===== config.mk =====
export PLATFORM = asap7
export DESIGN_NAME = cov_outer_product
export DESIGN_NICKNAME = d
export VERILOG_FILES = /design/src/rtl/cov_outer_product.sv
export SDC_FILE = /design/constraint.sdc
export NUM_CORES = 1
export LEC_CHECK = 0
export ABC_CLOCK_PERIOD_IN_PS = 1412
export BUFFER_PORTS_ARGS = -buffer_cell BUFx2_ASAP7_75t_R
export CAP_MARGIN = 10
export CORE_UTILIZATION = 60
export CORNER = TC
export DETAILED_ROUTE_END_ITERATION = 6
export PLACE_DENSITY_LB_ADDON = 0.15
export SLEW_MARGIN = 10
export SYNTH_ARGS = -nofsm -noshare
export SYNTH_HDL_FRONTEND = slang
export SYNTH_SLANG_ARGS = --single-unit
export TNS_END_PERCENT = 10

===== constraint.sdc =====
# times in ps, capacitances in fF
create_clock -name clk -period 1412 [get_ports clk]
set_input_delay 282.4 -clock clk [delete_from_list [all_inputs] [get_ports clk]]
set_output_delay 282.4 -clock clk [all_outputs]
set_load 10 [all_outputs]

===== src/rtl/cov_outer_product.sv =====
`timescale 1ns/1ps
`default_nettype none
// ============================================================================
// cov_outer_product : centred 4-channel outer product, one shared multiplier
// Revision 1.0
// ============================================================================
module cov_outer_product #(
  parameter int N_SAMPLES = 128,
  parameter int FRAC      = 12
) (
  input  logic        clk,
  input  logic        rst,
  input  logic        start,
  input  logic [15:0] mu1,
  input  logic [15:0] mu2,
  input  logic [15:0] mu3,
  input  logic [15:0] mu4,
  input  logic        in_valid,
  output logic        in_ready,
  input  logic [15:0] x1,
  input  logic [15:0] x2,
  input  logic [15:0] x3,
  input  logic [15:0] x4,
  output logic [15:0] X1X1,
  output logic [15:0] X1X2,
  output logic [15:0] X1X3,
  output logic [15:0] X1X4,
  output logic [15:0] X2X2,
  output logic [15:0] X2X3,
  output logic [15:0] X2X4,
  output logic [15:0] X3X3,
  output logic [15:0] X3X4,
  output logic [15:0] X4X4,
  output logic        out_valid,
  output logic        busy,
  output logic        frame_done
);

  localparam int CW = $clog2(N_SAMPLES) + 1;
  localparam logic [CW-1:0] C_CNT_ONE  = CW'(1);
  localparam logic [CW-1:0] C_CNT_LAST = CW'(N_SAMPLES);
  localparam logic [3:0]    C_IDX_LAST = 4'd9;

  typedef enum logic [2:0] {
    S_IDLE = 3'd0,
    S_LOAD = 3'd1,
    S_MUL  = 3'd2,
    S_OUT  = 3'd3,
    S_DONE = 3'd4
  } state_t;

  state_t r_state, w_next;

  logic signed [15:0] r_mu     [4];
  logic signed [15:0] r_d      [4];
  logic signed [15:0] r_shadow [9];
  logic signed [15:0] r_xo     [10];
  logic [3:0]         r_idx;
  logic [CW-1:0]      r_cnt;

  logic [15:0]        w_x   [4];
  logic [15:0]        w_mu  [4];
  logic signed [15:0] w_a, w_b;
  logic signed [31:0] w_prod, w_shift;
  logic signed [15:0] w_prod_sat;
  logic [CW-1:0]      w_cnt_inc;

  assign w_x  = '{x1, x2, x3, x4};
  assign w_mu = '{mu1, mu2, mu3, mu4};
  assign w_cnt_inc = r_cnt + C_CNT_ONE;

  // 17-bit difference so that the full x - mu range is representable before clamping
  function automatic logic signed [15:0] sat_diff(input logic [15:0] x, input logic [15:0] mu);
    logic signed [16:0] diff;
    diff = $signed({x[15], x}) - $signed({mu[15], mu});
    if (diff > 17'sd32767)
      return 16'sh7fff;
    else if (diff < -17'sd32768)
      return 16'sh8000;
    else
      return diff[15:0];
  endfunction

  // Operand pair for the upper triangle, row-major: 11,12,13,14,22,23,24,33,34,44
  always_comb begin
    w_a = r_d[3];
    w_b = r_d[3];
    case (r_idx)
      4'd0:    begin w_a = r_d[0]; w_b = r_d[0]; end
      4'd1:    begin w_a = r_d[0]; w_b = r_d[1]; end
      4'd2:    begin w_a = r_d[0]; w_b = r_d[2]; end
      4'd3:    begin w_a = r_d[0]; w_b = r_d[3]; end
      4'd4:    begin w_a = r_d[1]; w_b = r_d[1]; end
      4'd5:    begin w_a = r_d[1]; w_b = r_d[2]; end
      4'd6:    begin w_a = r_d[1]; w_b = r_d[3]; end
      4'd7:    begin w_a = r_d[2]; w_b = r_d[2]; end
      4'd8:    begin w_a = r_d[2]; w_b = r_d[3]; end
      default: begin w_a = r_d[3]; w_b = r_d[3]; end
    endcase
  end

  always_comb begin
    w_prod  = w_a * w_b;
    w_shift = w_prod >>> FRAC;
    if (w_shift > 32'sd32767)
      w_prod_sat = 16'sh7fff;
    else if (w_shift < -32'sd32768)
      w_prod_sat = 16'sh8000;
    else
      w_prod_sat = w_shift[15:0];
  end

  always_ff @(posedge clk) begin
    if (rst)
      r_state <= S_IDLE;
    else
      r_state <= w_next;
  end

  always_comb begin
    w_next     = r_state;
    in_ready   = 1'b0;
    out_valid  = 1'b0;
    busy       = 1'b0;
    frame_done = 1'b0;
    case (r_state)
      S_IDLE: if (start) w_next = S_LOAD;
      S_LOAD: begin
        in_ready = 1'b1;
        busy     = 1'b1;
        if (in_valid) w_next = S_MUL;
      end
      S_MUL: begin
        busy = 1'b1;
        if (r_idx == C_IDX_LAST) w_next = S_OUT;
      end
      S_OUT: begin
        out_valid = 1'b1;
        busy      = 1'b1;
        w_next    = (w_cnt_inc == C_CNT_LAST) ? S_DONE : S_LOAD;
      end
      S_DONE: begin
        frame_done = 1'b1;
        w_next     = S_IDLE;
      end
      default: w_next = S_IDLE;
    endcase
  end

  always_ff @(posedge clk) begin
    if (rst) begin
      r_idx <= '0;
      r_cnt <= '0;
      for (int i = 0; i < 4; i++) begin
        r_mu[i] <= '0;
        r_d[i]  <= '0;
      end
      for (int k = 0; k < 9; k++) r_shadow[k] <= '0;
      for (int k = 0; k < 10; k++) r_xo[k] <= '0;
    end else begin
      case (r_state)
        S_IDLE: begin
          if (start) begin
            for (int i = 0; i < 4; i++) r_mu[i] <= w_mu[i];
            r_cnt <= '0;
          end
        end
        S_LOAD: begin
          if (in_valid) begin
            for (int i = 0; i < 4; i++) r_d[i] <= sat_diff(w_x[i], r_mu[i]);
            r_idx <= '0;
          end
        end
        S_MUL: begin
          for (int k = 0; k < 9; k++)
            if (r_idx == 4'(k)) r_shadow[k] <= w_prod_sat;
          // Last product bypasses the shadow so all ten outputs change on OUT entry
          if (r_idx == C_IDX_LAST) begin
            for (int k = 0; k < 9; k++) r_xo[k] <= r_shadow[k];
            r_xo[9] <= w_prod_sat;
            r_idx   <= '0;
          end else begin
            r_idx <= r_idx + 4'd1;
          end
        end
        S_OUT: r_cnt <= w_cnt_inc;
        default: ;
      endcase
    end
  end

  assign X1X1 = r_xo[0];
  assign X1X2 = r_xo[1];
  assign X1X3 = r_xo[2];
  assign X1X4 = r_xo[3];
  assign X2X2 = r_xo[4];
  assign X2X3 = r_xo[5];
  assign X2X4 = r_xo[6];
  assign X3X3 = r_xo[7];
  assign X3X4 = r_xo[8];
  assign X4X4 = r_xo[9];

endmodule
`default_nettype wire


Word level (Yosys, flattened, before mapping)
Memory sizes are Yosys's and may differ from the RTL's.
Cells that the tools add are included.
{"block": "word_totals", "rom_bits": 0, "in_bits": 132, "ff_bits": 15, "ramBits": 432, "elab_cells": 196, "latchBits": 0, "output_inout_bits": 164, "n_memories": 4}
{"block": "op_classes", "addsub": 6, "n_shift": 0, "mux": 115, "n_eq_ne": 17, "div": 0, "n_bitwise": 27, "reduce_logical": 13, "n_lt_le_gt_ge": 10, "multipliers": 1}
{"memory": "r_xo", "words": 10, "width": 16, "rd": 10, "rd_ports_with_merged_regs": 0, "write_ports": 10, "line_no": "57", "rtl": "logic signed [15:0] r_xo [10];"}
{"memory": "r_shadow", "words": 9, "width": 16, "rd": 9, "rd_ports_with_merged_regs": 0, "write_ports": 9, "line_no": "56", "rtl": "logic signed [15:0] r_shadow [9];"}
{"memory": "r_d", "words": 4, "width": 16, "rd": 4, "rd_ports_with_merged_regs": 0, "write_ports": 4, "line_no": "55", "rtl": "logic signed [15:0] r_d [4];"}
{"memory": "r_mu", "words": 4, "width": 16, "rd": 4, "rd_ports_with_merged_regs": 0, "write_ports": 4, "line_no": "54", "rtl": "logic signed [15:0] r_mu [4];"}
{"cell": "16-bit two-way mux", "n": 49}
{"cell": "16-bit case mux with 3 select lines", "n": 2}
{"cell": "17-bit by 16-bit > comparator with 1-bit output, second input constant", "n": 4}
{"cell": "17-bit by 16-bit less-than comparator with 1-bit output, second input constant", "n": 4}
{"cell": "16-bit by 16-bit subtractor with 17-bit output", "n": 4}
{"cell": "1-bit two-way mux", "n": 54}
{"cell": "16-bit by 16-bit multiplier with 32-bit output", "n": 1}
{"cell": "1-bit bitwise OR", "n": 27}
{"cell": "20-bit by 16-bit > comparator with 1-bit output, second input constant", "n": 1}
{"cell": "20-bit by 16-bit less-than comparator with 1-bit output, second input constant", "n": 1}
{"cell": "4-bit by 3-bit == test with 1-bit output, second input constant", "n": 4}
{"cell": "8-bit case mux with 2 select lines", "n": 1}
{"cell": "3-bit two-way mux", "n": 4}
{"cell": "3-bit case mux with 4 select lines", "n": 1}
{"cell": "3-bit OR reduction", "n": 3}
{"cell": "8-bit by 1-bit adder with 8-bit output, second input constant", "n": 1}
{"cell": "4-bit by 2-bit == test with 1-bit output, second input constant", "n": 2}
{"cell": "4-bit == test, second input constant", "n": 2}
{"cell": "8-bit == test, second input constant", "n": 1}
{"cell": "4-bit two-way mux", "n": 2}
{"cell": "8-bit two-way mux", "n": 1}
{"cell": "4-bit case mux with 2 select lines", "n": 1}
{"cell": "3-bit by 2-bit == test with 1-bit output, second input constant", "n": 2}
{"cell": "2-bit inequality test, second input constant", "n": 3}
{"cell": "other kinds (11)", "n": 14}

Logic depth before layout (Yosys ltp)
Gate-level depths: netlist of the first run.
{"block": "depth", "word_depth": 8, "ltp_mapped": 38, "ltp_nobuf": 31}

Least setup slack after synthesis of the first run
Ideal clock, no wire load.
{"block": "synth_path", "path_type": "reg-to-reg", "start": "register r_idx[2]", "end": "memory r_shadow[6][4] (netlist: r_shadow[0][100])", "t_required_ps": 1405.8, "synth_period_minus_slack_ps": 1185.3, "setup_slack_ps": 226.7, "n_path_buf": 8, "path_stages_with_launch": 37, "arrival_time_ps": 1179.0, "setup_ps": 6.2, "cell_sequence": "DFFHQNx1 BUFx6f NAND2x2 OR3x1 BUFx3 AND2x2 BUFx2 BUFx2 OAI21x1 BUFx2 NAND2x1 FAx1 FAx1 INVx1 FAx1 INVx1 FAx1 INVx1 FAx1 INVx1 FAx1 XOR2x2 NAND2x1 OA21x2 MAJx2 MAJx2 MAJx2 MAJx2 AND2x2 OA211x2 AO211x2 OR4x1 AND3x1 BUFx6f BUFx12f BUFx12f OA31x2"}
{"element": "start, declared", "line_no": "58", "rtl": "logic [3:0] r_idx;"}
{"element": "start signal, assigned", "line_no": "183", "rtl": "r_idx <= r_idx + 4'd1;"}
{"element": "end, declared", "line_no": "56"}

==> impl_metrics.json, run 1 <==
{
  "status": "complete, but fails checks",
  "violations": "max-slew violations, negative setup slack",
  "fmax_mhz": 685,
  "grt-ovfl-total": 0,
  "yosys.cell_types.count": 47,
  "start_util": 0.607,
  "grt_max_degree": 161,
  "p_switching_w": 0.000409,
  "m4_wirelength_mm": 1.07,
  "insertion_delay_ps": 103,
  "p_int_w": 0.000773,
  "tightestPinTransition_ps": 420,
  "crit_family": "adder cells",
  "routed.top_layer": "M5",
  "die-area_um2": 889,
  "rr_startpoint": "r_idx[3]$_SDFFE_PP0P_",
  "drv_cap": 0,
  "cts-buffers-inserted": 25,
  "ys_dominant_reg_cell": "DFFHQNx1",
  "synth_area_per_cell_um2": 0.128,
  "crit_slowest_cell": "OA31x2",
  "swShare": 0.346,
  "netlist_area_um2": 464,
  "crit_type": "flop to flop",
  "drive_gt1_frac": 0.347,
  "viasPerCell": 7.71,
  "ys_ff_latch": 447,
  "r2r_cells": 29,
  "finalPower_w": 0.00118,
  "grt_pass1_vias": 29400,
  "cp-start-kind": "flop",
  "crit_fanout": 126,
  "cp.arrival_ps": 1541,
  "root_buffer": "BUFx8",
  "whs_endpoint": "r_xo[4][3]$_SDFFCE_PN0P_",
  "r2r_slack_ps": -48,
  "ir_worst_vdd_v": 0.00114,
  "vias": 30900,
  "p_comb_frac": 0.368,
  "worst_slack_ps": -47.8,
  "hold_buffers": 0,
  "drtIter0Drc": 883,
  "htree_levels": 1,
  "p_leak_nw": 459,
  "p_per_area_nw_per_um2": 2420,
  "syn_to_final_growth_pct": 5.19,
  "antenna_left": 0,
  "seqPwrFrac": 0.384,
  "wl_m2_mm": 3.56,
  "wl_m3_mm": 4.97,
  "nNetsFinal": 4123,
  "route.detailed.drc": 0,
  "max_slew_margin": -0.313,
  "cts_buffer_depth": 3,
  "numPortBuffers": 295,
  "power_frac_clock": 0.248,
  "seq_area_frac_synth": 0.281,
  "clock_skew_ps": 14.5,
  "final_area_um2": 488,
  "fp.dieW_um": 29.8,
  "wire_per_inst_um": 2.46,
  "cpMostUsedCell": "FAx1",
  "die_h_um": 29.8,
  "ios": 296,
  "std_cell_rows": 102,
  "firstDrtPassIters": 5,
  "crit_required_ps": 1493,
  "core_um2": 764,
  "whs_path_depth": 1,
  "async_flop_share": 0,
  "tritoncts": "done",
  "finalCriticalPeriod_ps": 1460,
  "hold_viol_final": 0,
  "cts_sinks": 447,
  "hold_class": "flop to flop",
  "finalWirelength_mm": 9.87,
  "synth_nets": 4005,
  "r2r-end": "r_shadow[0][103]$_DFFE_PP_",
  "antenna_cells": 0,
  "clk_pin_slew_worst_paths_ps": 19,
  "timing.final.crit_share": 1.03,
  "dp_hpwl_mm": 7.74,
  "grt_pass1_wl_mm": 15.5,
  "cp-end-kind": "flop",
  "nFillCells": 4011,
  "finalSetupViolCount": 60,
  "hp-start": "r_shadow[0][67]$_DFFE_PP_",
  "placed_area_um2": 476,
  "slew_viol_final": 105,
  "slowest_delay_ps": 93,
  "grt_setup_unrepaired": "false",
  "yosys_warnings": 1,
  "crit_buf_inv": 6,
  "syn_inst": 3615,
  "grt_use_total": 0.132,
  "place_congestion": 0.609
}
-- synthesized netlist by cell type (19+ instances only) --
| master | n | area, um2 |
|---|---|---|
| NOR2x1 | 129 | 11.3 |
| XNOR2x2 | 120 | 19.2 |
| OR3x1 | 196 | 17.1 |
| AO21x1 | 90 | 7.87 |
| BUFx6f | 19 | 2.77 |
| OR2x2 | 56 | 4.90 |
| FAx1 | 258 | 52.7 |
| AND2x2 | 171 | 15.0 |
| DFFHQNx1 | 447 | 130 |
| NAND2x1 | 293 | 25.6 |
| AND3x1 | 51 | 4.46 |
| AOI21x1 | 31 | 3.62 |
| INVx1 | 662 | 29.0 |
| BUFx3 | 24 | 2.10 |
| BUFx2 | 187 | 13.6 |
| OA211x2 | 124 | 14.5 |
| OA21x2 | 110 | 11.2 |
| OA31x2 | 127 | 27.8 |
| OAI21x1 | 177 | 20.6 |
| OAI22x1 | 33 | 4.81 |
| XOR2x2 | 72 | 11.5 |
| MAJx2 | 110 | 14.4 |
-- area by class of cell --
cell class                 instances  area (um2)  share of cell area
multi-input combinational       2261         284               0.581
sequential                       447         130               0.267
inverter                         663        29.0              0.0594
timing repair buffer             335        26.1              0.0534
clock buffer                      39        10.3              0.0211
tap                              256        7.46              0.0153
clock inverter                     6        1.40             0.00287
-- cells by family (layout without fill, tap and decap cells) --
| group | count (synthesis) | after routing | synth area share |
|---|---|---|---|
| AND/OR/NAND/NOR | 919 | 919 | 0.175 |
| XOR/XNOR | 194 | 194 | 0.0671 |
| adder cells (fa/ha/maj) | 368 | 368 | 0.145 |
| buffers and inverters | 907 | 1043 | 0.108 |
| AO/OA/AOI/OAI | 780 | 780 | 0.225 |
| flip-flops | 447 | 447 | 0.281 |
-- what timing repair did --
action | in CTS | in global routing
resized for setup | 0 | 1
endpoints found under the setup margin | 0 | 26
setup buffers | 0 | 3
-- power by group through the flow --
stage          Sequential (W)  Clock (W)  Combinational [W]
2_1_floorplan        0.000459          0           0.000390
3_3_place_gp         0.000467          0           0.000425
3_5_place_dp         0.000467          0           0.000429
4_1_cts              0.000455   0.000295           0.000430
5_1_grt              0.000455   0.000305           0.000452
6_report             0.000454   0.000294           0.000435
-- state kept, by name (all words and copies together) (netlist names) --
name and count:
r_mu 64, r_cnt 8, r_idx 4, r_d 64
r_xo 160, r_state 3, r_shadow 144
-- per-stage QoR --
step | worst slack (ps) | cells | setup TNS (ps) | hold WS, ps | utilization
global placement | 108 | 3958 | 0 | 51.6 | 0.623
finish | -47.8 | 4007 | -1932 | 45.1 | 0.639
detailed placement | 81.8 | 3958 | 0 | 52.1 | 0.623
floorplan | 227 | 3615 | 0 | 50.2 | -
global route | 8.15 | 4007 | 0 | 45.9 | 0.639
CTS | 79.2 | 4003 | 0 | 42.8 | 0.638
-- per-layer routing --
| layer | up-vias | global-route usage |
|---|---|---|
| M7 | - | 0 |
| M6 | 0 | 0 |
| M5 | 0 | 0.0219 |
| M4 | 249 | 0.0314 |
| M3 | 2122 | 0.278 |
| M2 | 17200 | 0.311 |
| M1 | 11300 | - |
-- cells in the final DEF, fill, tap and decap left out, types with 5 or more instances in the layout --
cell	Yosys	routed
INVx1	662	661
DFFHQNx1	447	447
BUFx2	187	296
NAND2x1	293	293
FAx1	258	258
OR3x1	196	196
OAI21x1	177	177
AND2x2	171	171
NOR2x1	129	129
OA31x2	127	127
OA211x2	124	124
XNOR2x2	120	120
MAJx2	110	110
OA21x2	110	110
AO21x1	90	89
XOR2x2	72	72
OR2x2	56	56
AND3x1	51	51
BUFx3	24	34
OAI22x1	33	33
AOI21x1	31	31
BUFx16f	0	22
OA222x2	17	17
AOI211x1	16	16
AO221x1	14	14
AO22x1	12	12
AO32x1	11	11
BUFx10	0	8
AND4x1	6	6
OR4x1	5	5
-- how the worst max path moves through the flow --
stage | from | to | slack [ps] | cells past startpoint
3_3_place_gp | r_idx[3]$_SDFFE_PP0P_ | r_shadow[0][108]$_DFFE_PP_ | 108 | 28
5_1_grt | r_idx[3]$_SDFFE_PP0P_ | r_shadow[0][107]$_DFFE_PP_ | 8 | 29
2_1_floorplan | r_idx[2]$_SDFFE_PP0P_ | r_shadow[0][100]$_DFFE_PP_ | 227 | 36
3_5_place_dp | r_idx[3]$_SDFFE_PP0P_ | r_shadow[0][107]$_DFFE_PP_ | 82 | 28
4_1_cts | r_idx[3]$_SDFFE_PP0P_ | r_shadow[0][103]$_DFFE_PP_ | 79 | 28
6_report | r_idx[3]$_SDFFE_PP0P_ | r_shadow[0][103]$_DFFE_PP_ | -48 | 29
Note: power is estimated with default switching activity, not from simulation.
==> run 2: changes to the inputs <==
- CORE_UTILIZATION: 60 -> 45
==> impl_metrics.json, run 2 (synthesized netlist as in run 1, its figures left out) <==
{
  "numPortBuffers": 295,
  "timing.final.crit_share": 0.950,
  "final_cell_mix": "661 x INVx1, 447 x DFFHQNx1, 297 x BUFx2",
  "tightestPinTransition_ps": 244,
  "syn_to_final_growth_pct": 5.91,
  "crit_type": "flop to flop",
  "grt_setup_unrepaired": "false",
  "antenna_left": 0,
  "wire_per_inst_um": 2.50,
  "post-place-cells": 4024,
  "crit_fanout": 24,
  "cpMostUsedCell": "FAx1",
  "fin_setup_tns_ps": 0,
  "regArea_um2": 130,
  "grt_use_total": 0.104,
  "nFillCells": 5392,
  "htree_levels": 1,
  "drive_gt1_frac": 0.352,
  "cp.arrival_ps": 1424,
  "drtIter0Drc": 706,
  "finalSetupViolCount": 0,
  "die-area_um2": 1160,
  "insertion_delay_ps": 103,
  "vias": 30100,
  "finalWirelength_mm": 10.2,
  "start_util": 0.454,
  "ir_worst_vdd_v": 0.00141,
  "grt_pass1_vias": 27400,
  "hold_buffers": 0,
  "die_h_um": 34.1,
  "ios": 296,
  "finalPower_w": 0.00119,
  "hold_class": "flop to flop",
  "reg_top3": "r_xo (160), r_shadow (144)",
  "worst_slack_ps": 70.8,
  "slew_viol_final": 0,
  "clk_pin_slew_worst_paths_ps": 21,
  "root_buffer": "BUFx8",
  "clock_skew_ps": 11.5,
  "std_cell_rows": 118,
  "finalCriticalPeriod_ps": 1341,
  "cp-start-kind": "flop",
  "antenna_cells": 0,
  "hold_viol_final": 0,
  "cp-end-kind": "flop",
  "firstDrtPassIters": 4,
  "status": "finished clean",
  "p_per_area_nw_per_um2": 2410,
  "tritoncts": "done",
  "top_register": "r_xo",
  "utilization": 0.481,
  "dp_hpwl_mm": 7.98,
  "grt-ovfl-total": 0,
  "final_common_cell": "INVx1",
  "fmax_mhz": 746,
  "dp_slack_ps": 44.6,
  "cts_sinks": 447,
  "crit_slowest_cell": "DFFHQNx1",
  "nNetsFinal": 4147,
  "largest_register_ffs": 160,
  "cts-buffers-inserted": 26,
  "multi_input_area_um2": 284,
  "cts_buffer_depth": 3,
  "viasPerCell": 7.39,
  "stdcell_count": 4072,
  "drv_cap": 0,
  "max_slew_margin": 0.236,
  "crit_required_ps": 1495,
  "core_um2": 1020,
  "fp.dieW_um": 34.1,
  "slowest_delay_ps": 99,
  "grt_pass1_wl_mm": 15.6,
  "route.detailed.drc": 0,
  "grt_max_degree": 161,
  "p_leak_nw": 463,
  "place_congestion": 0.583
}
-- run 2: cell count changes in the layout (fill, tap and decap cells not counted), moves of 2 or more --
cell,change
BUFx10,-4
BUFx6f,+10
BUFx3,+15
BUFx16f,+2
BUFx24,-2
BUFx4f,+3
-- run 2: worst max-delay path, delay by kind of cell, from the launching register on --
kind | cells | cell delay, ps
AND/OR/NAND/NOR | 5 | 273
AO/OA/AOI/OAI | 7 | 308
buffers and inverters | 4 | 81
XOR/XNOR | 1 | 32
adder cells (fa/ha/maj) | 11 | 504
flip-flops | 1 | 99
-- run 2: timing repair --
| action | 4_1_cts | 5_1_grt |
|---|---|---|
| setup endpoints to repair | 0 | 122 |
| endpoints found under the hold margin | 0 | 0 |
| resized for setup | 0 | 1 |
| setup buffers | 0 | 0 |
-- run 2: metrics by stage --
stage          hold WS [ps]  instance area, um2
2_1_floorplan          50.2                 464
3_3_place_gp           51.3                 480
3_5_place_dp           51.4                 480
4_1_cts                43.2                 491
5_1_grt                46.2                 492
6_report               45.5                 492
-- run 2: power breakdown --
| part | switching, W | total, W | internal [W] |
|---|---|---|---|
| clock network | 0.000139 | 0.000296 | 0.000157 |
| registers | 0.0000343 | 0.000454 | 0.000420 |
| logic | 0.000237 | 0.000435 | 0.000198 |
-- run 2: final cells by class --
class / count / area share
Inverter: 663 / 0.0591
Timing Repair Buffer: 358 / 0.0571
Multi-Input combinational cell: 2261 / 0.577
Tap cell: 296 / 0.0176
Sequential cell: 447 / 0.265
Clock buffer: 41 / 0.0212
Clock inverter: 6 / 0.00285
-- run 2: path summary, 6_finish.rpt --
path	startpoint	endpoint	slack, ps	cells after the start
max	r_idx[3]$_SDFFE_PP0P_	r_shadow[0][106]$_DFFE_PP_	71	28
min reg2reg	r_shadow[0][133]$_DFFE_PP_	r_xo[8][5]$_SDFFCE_PN0P_	46	1
min	r_shadow[0][133]$_DFFE_PP_	r_xo[8][5]$_SDFFCE_PN0P_	46	1
max reg2reg	r_idx[3]$_SDFFE_PP0P_	r_shadow[0][106]$_DFFE_PP_	71	28
-- run 2: layer usage --
metal  vias to the layer above  wire, um  GRT usage
M1                       11400         -          -
M2                       17100      4370      0.265
M3                        1418      4870      0.206
M4                         167       707     0.0192
M5                           0       226     0.0151
M6                           0         0          0
M7                           -         0          0
==> run 3: changes to the inputs <==
- CAP_MARGIN: 10 -> 20
- PLACE_DENSITY: default -> 0.76
- PLACE_DENSITY_LB_ADDON: 0.15 -> default
==> impl_metrics.json, run 3 (synthesized netlist as in run 1, its figures left out) <==
{
  "wire_per_inst_um": 2.42,
  "max_slew_margin": 0.129,
  "p_leak_nw": 460,
  "finalSetupViolCount": 0,
  "cts-buffers-inserted": 25,
  "grt_use_total": 0.0995,
  "cts_sinks": 447,
  "nFillCells": 4848,
  "htree_levels": 1,
  "cp-end-kind": "flop",
  "ios": 296,
  "viasPerCell": 7.58,
  "crit_buf_inv": 7,
  "firstDrtPassIters": 5,
  "grt_util_m4": 0.0215,
  "top_usage_layer": "M2",
  "fp.dieW_um": 34.1,
  "drtIter0Drc": 956,
  "reg_top3": "r_xo (160), r_shadow (144)",
  "timing.final.crit_share": 0.964,
  "grt_max_degree": 136,
  "grt_pass1_wl_mm": 15.1,
  "final_cell_mix": "661 x INVx1, 446 x DFFHQNx1, 300 x BUFx2",
  "clock_skew_ps": 12.7,
  "antenna_left": 0,
  "start_util": 0.454,
  "antenna_cells": 0,
  "finalCriticalPeriod_ps": 1362,
  "slew_viol_final": 0,
  "slowest_delay_ps": 82,
  "place_congestion": 0.605,
  "numPortBuffers": 295,
  "dp_hpwl_mm": 7.72,
  "grt-ovfl-total": 0,
  "dp_slack_ps": 67.6,
  "route.detailed.drc": 0,
  "stdcell_count": 4054,
  "fin_setup_tns_ps": 0,
  "drv_cap": 0,
  "largest_register_ffs": 160,
  "hold_class": "flop to flop",
  "insertion_delay_ps": 104,
  "grt_pass1_vias": 27800,
  "worst_slack_ps": 50.2,
  "grt_setup_unrepaired": "false",
  "die-area_um2": 1160,
  "hold_viol_final": 0,
  "crit_family": "adder cells",
  "clk_pin_slew_worst_paths_ps": 18,
  "drive_gt1_frac": 0.349,
  "ir_worst_vdd_v": 0.00126,
  "use_m2": 0.246,
  "cp.arrival_ps": 1454,
  "vias": 30700,
  "crit_type": "flop to flop",
  "regArea_um2": 130,
  "die_h_um": 34.1,
  "fmax_mhz": 734,
  "root_buffer": "BUFx8",
  "utilization": 0.479,
  "crit_required_ps": 1504,
  "cp-start-kind": "flop",
  "multi_input_area_um2": 284,
  "tightestPinTransition_ps": 279,
  "finalPower_w": 0.00117,
  "crit_fanout": 31,
  "m3_usage": 0.202,
  "post-place-cells": 4008,
  "top_register": "r_xo",
  "finalWirelength_mm": 9.80,
  "cts_buffer_depth": 3,
  "crit_slowest_cell": "DFFHQNx1",
  "core_um2": 1020,
  "syn_to_final_growth_pct": 5.48,
  "status": "finished clean",
  "tritoncts": "done",
  "std_cell_rows": 118,
  "nNetsFinal": 4131,
  "final_common_cell": "INVx1",
  "p_per_area_nw_per_um2": 2390
}
run 3: cell count changes in the layout (fill, tap and decap cells not counted), moves of 2 or more:
cell     delta
BUFx6f      -4
BUFx24      +2
BUFx16f     -2
BUFx3      -11
BUFx4f      -6
BUFx2       +3
BUFx10      -2
run 3: per-layer routing:
metal	part of all wire	wire length (um)
M4	0.10	988
M2	0.38	3770
M6	0	0
M5	0.024	236
M7	0	0
M3	0.49	4810
run 3: worst paths after layout:
path	start	to	slack, ps	depth (start not counted)
hold / removal	r_shadow[0][61]$_DFFE_PP_	r_xo[3][13]$_SDFFCE_PN0P_	47	1
setup reg to reg	r_idx[2]$_SDFFE_PP0P_	r_shadow[0][103]$_DFFE_PP_	50	32
setup / recovery	r_idx[2]$_SDFFE_PP0P_	r_shadow[0][103]$_DFFE_PP_	50	32
hold reg to reg	r_shadow[0][61]$_DFFE_PP_	r_xo[3][13]$_SDFFCE_PN0P_	47	1
run 3: final cells by class:
cell class                      count  share of cell area
Clock inverter                      8             0.00330
Inverter                          663              0.0593
Multi-Input combinational cell   2261               0.579
Tap cell                          296              0.0176
Sequential cell                   447               0.266
Timing Repair Buffer              343              0.0549
Clock buffer                       36              0.0192
run 3: what timing repair did:
item / in CTS / in global routing
resized for setup: 0 / 1
setup endpoints to repair: 0 / 107
hold buffers: 0 / 0
setup buffers: 0 / 0
run 3: worst register-to-register path, delay by kind of cell (launching register included):
| kind | cells | stage delay (ps) |
|---|---|---|
| AOI/OAI and AO/OA | 6 | 280 |
| xor gates and xnor gates | 2 | 66 |
| buffers and inverters | 7 | 233 |
| adders and majority gates | 10 | 424 |
| and+or+nand+nor | 7 | 268 |
| DFF | 1 | 82 |
run 3: power by group:
part / total, W / internal [W] / switching (W) / leakage (nW)
combinational: 0.000432 / 0.000195 / 0.000236 / 344
sequential: 0.000455 / 0.000419 / 0.0000352 / 99.9
clock: 0.000282 / 0.000144 / 0.000137 / 15.9
run 3: stage by stage:
step | area [um2] | hold WS [ps]
after floorplan | 464 | 50.2
after global placement | 478 | 51.0
after detailed placement | 478 | 51.5
after CTS | 489 | 46.0
after global routing | 490 | 49.7
final | 490 | 46.7
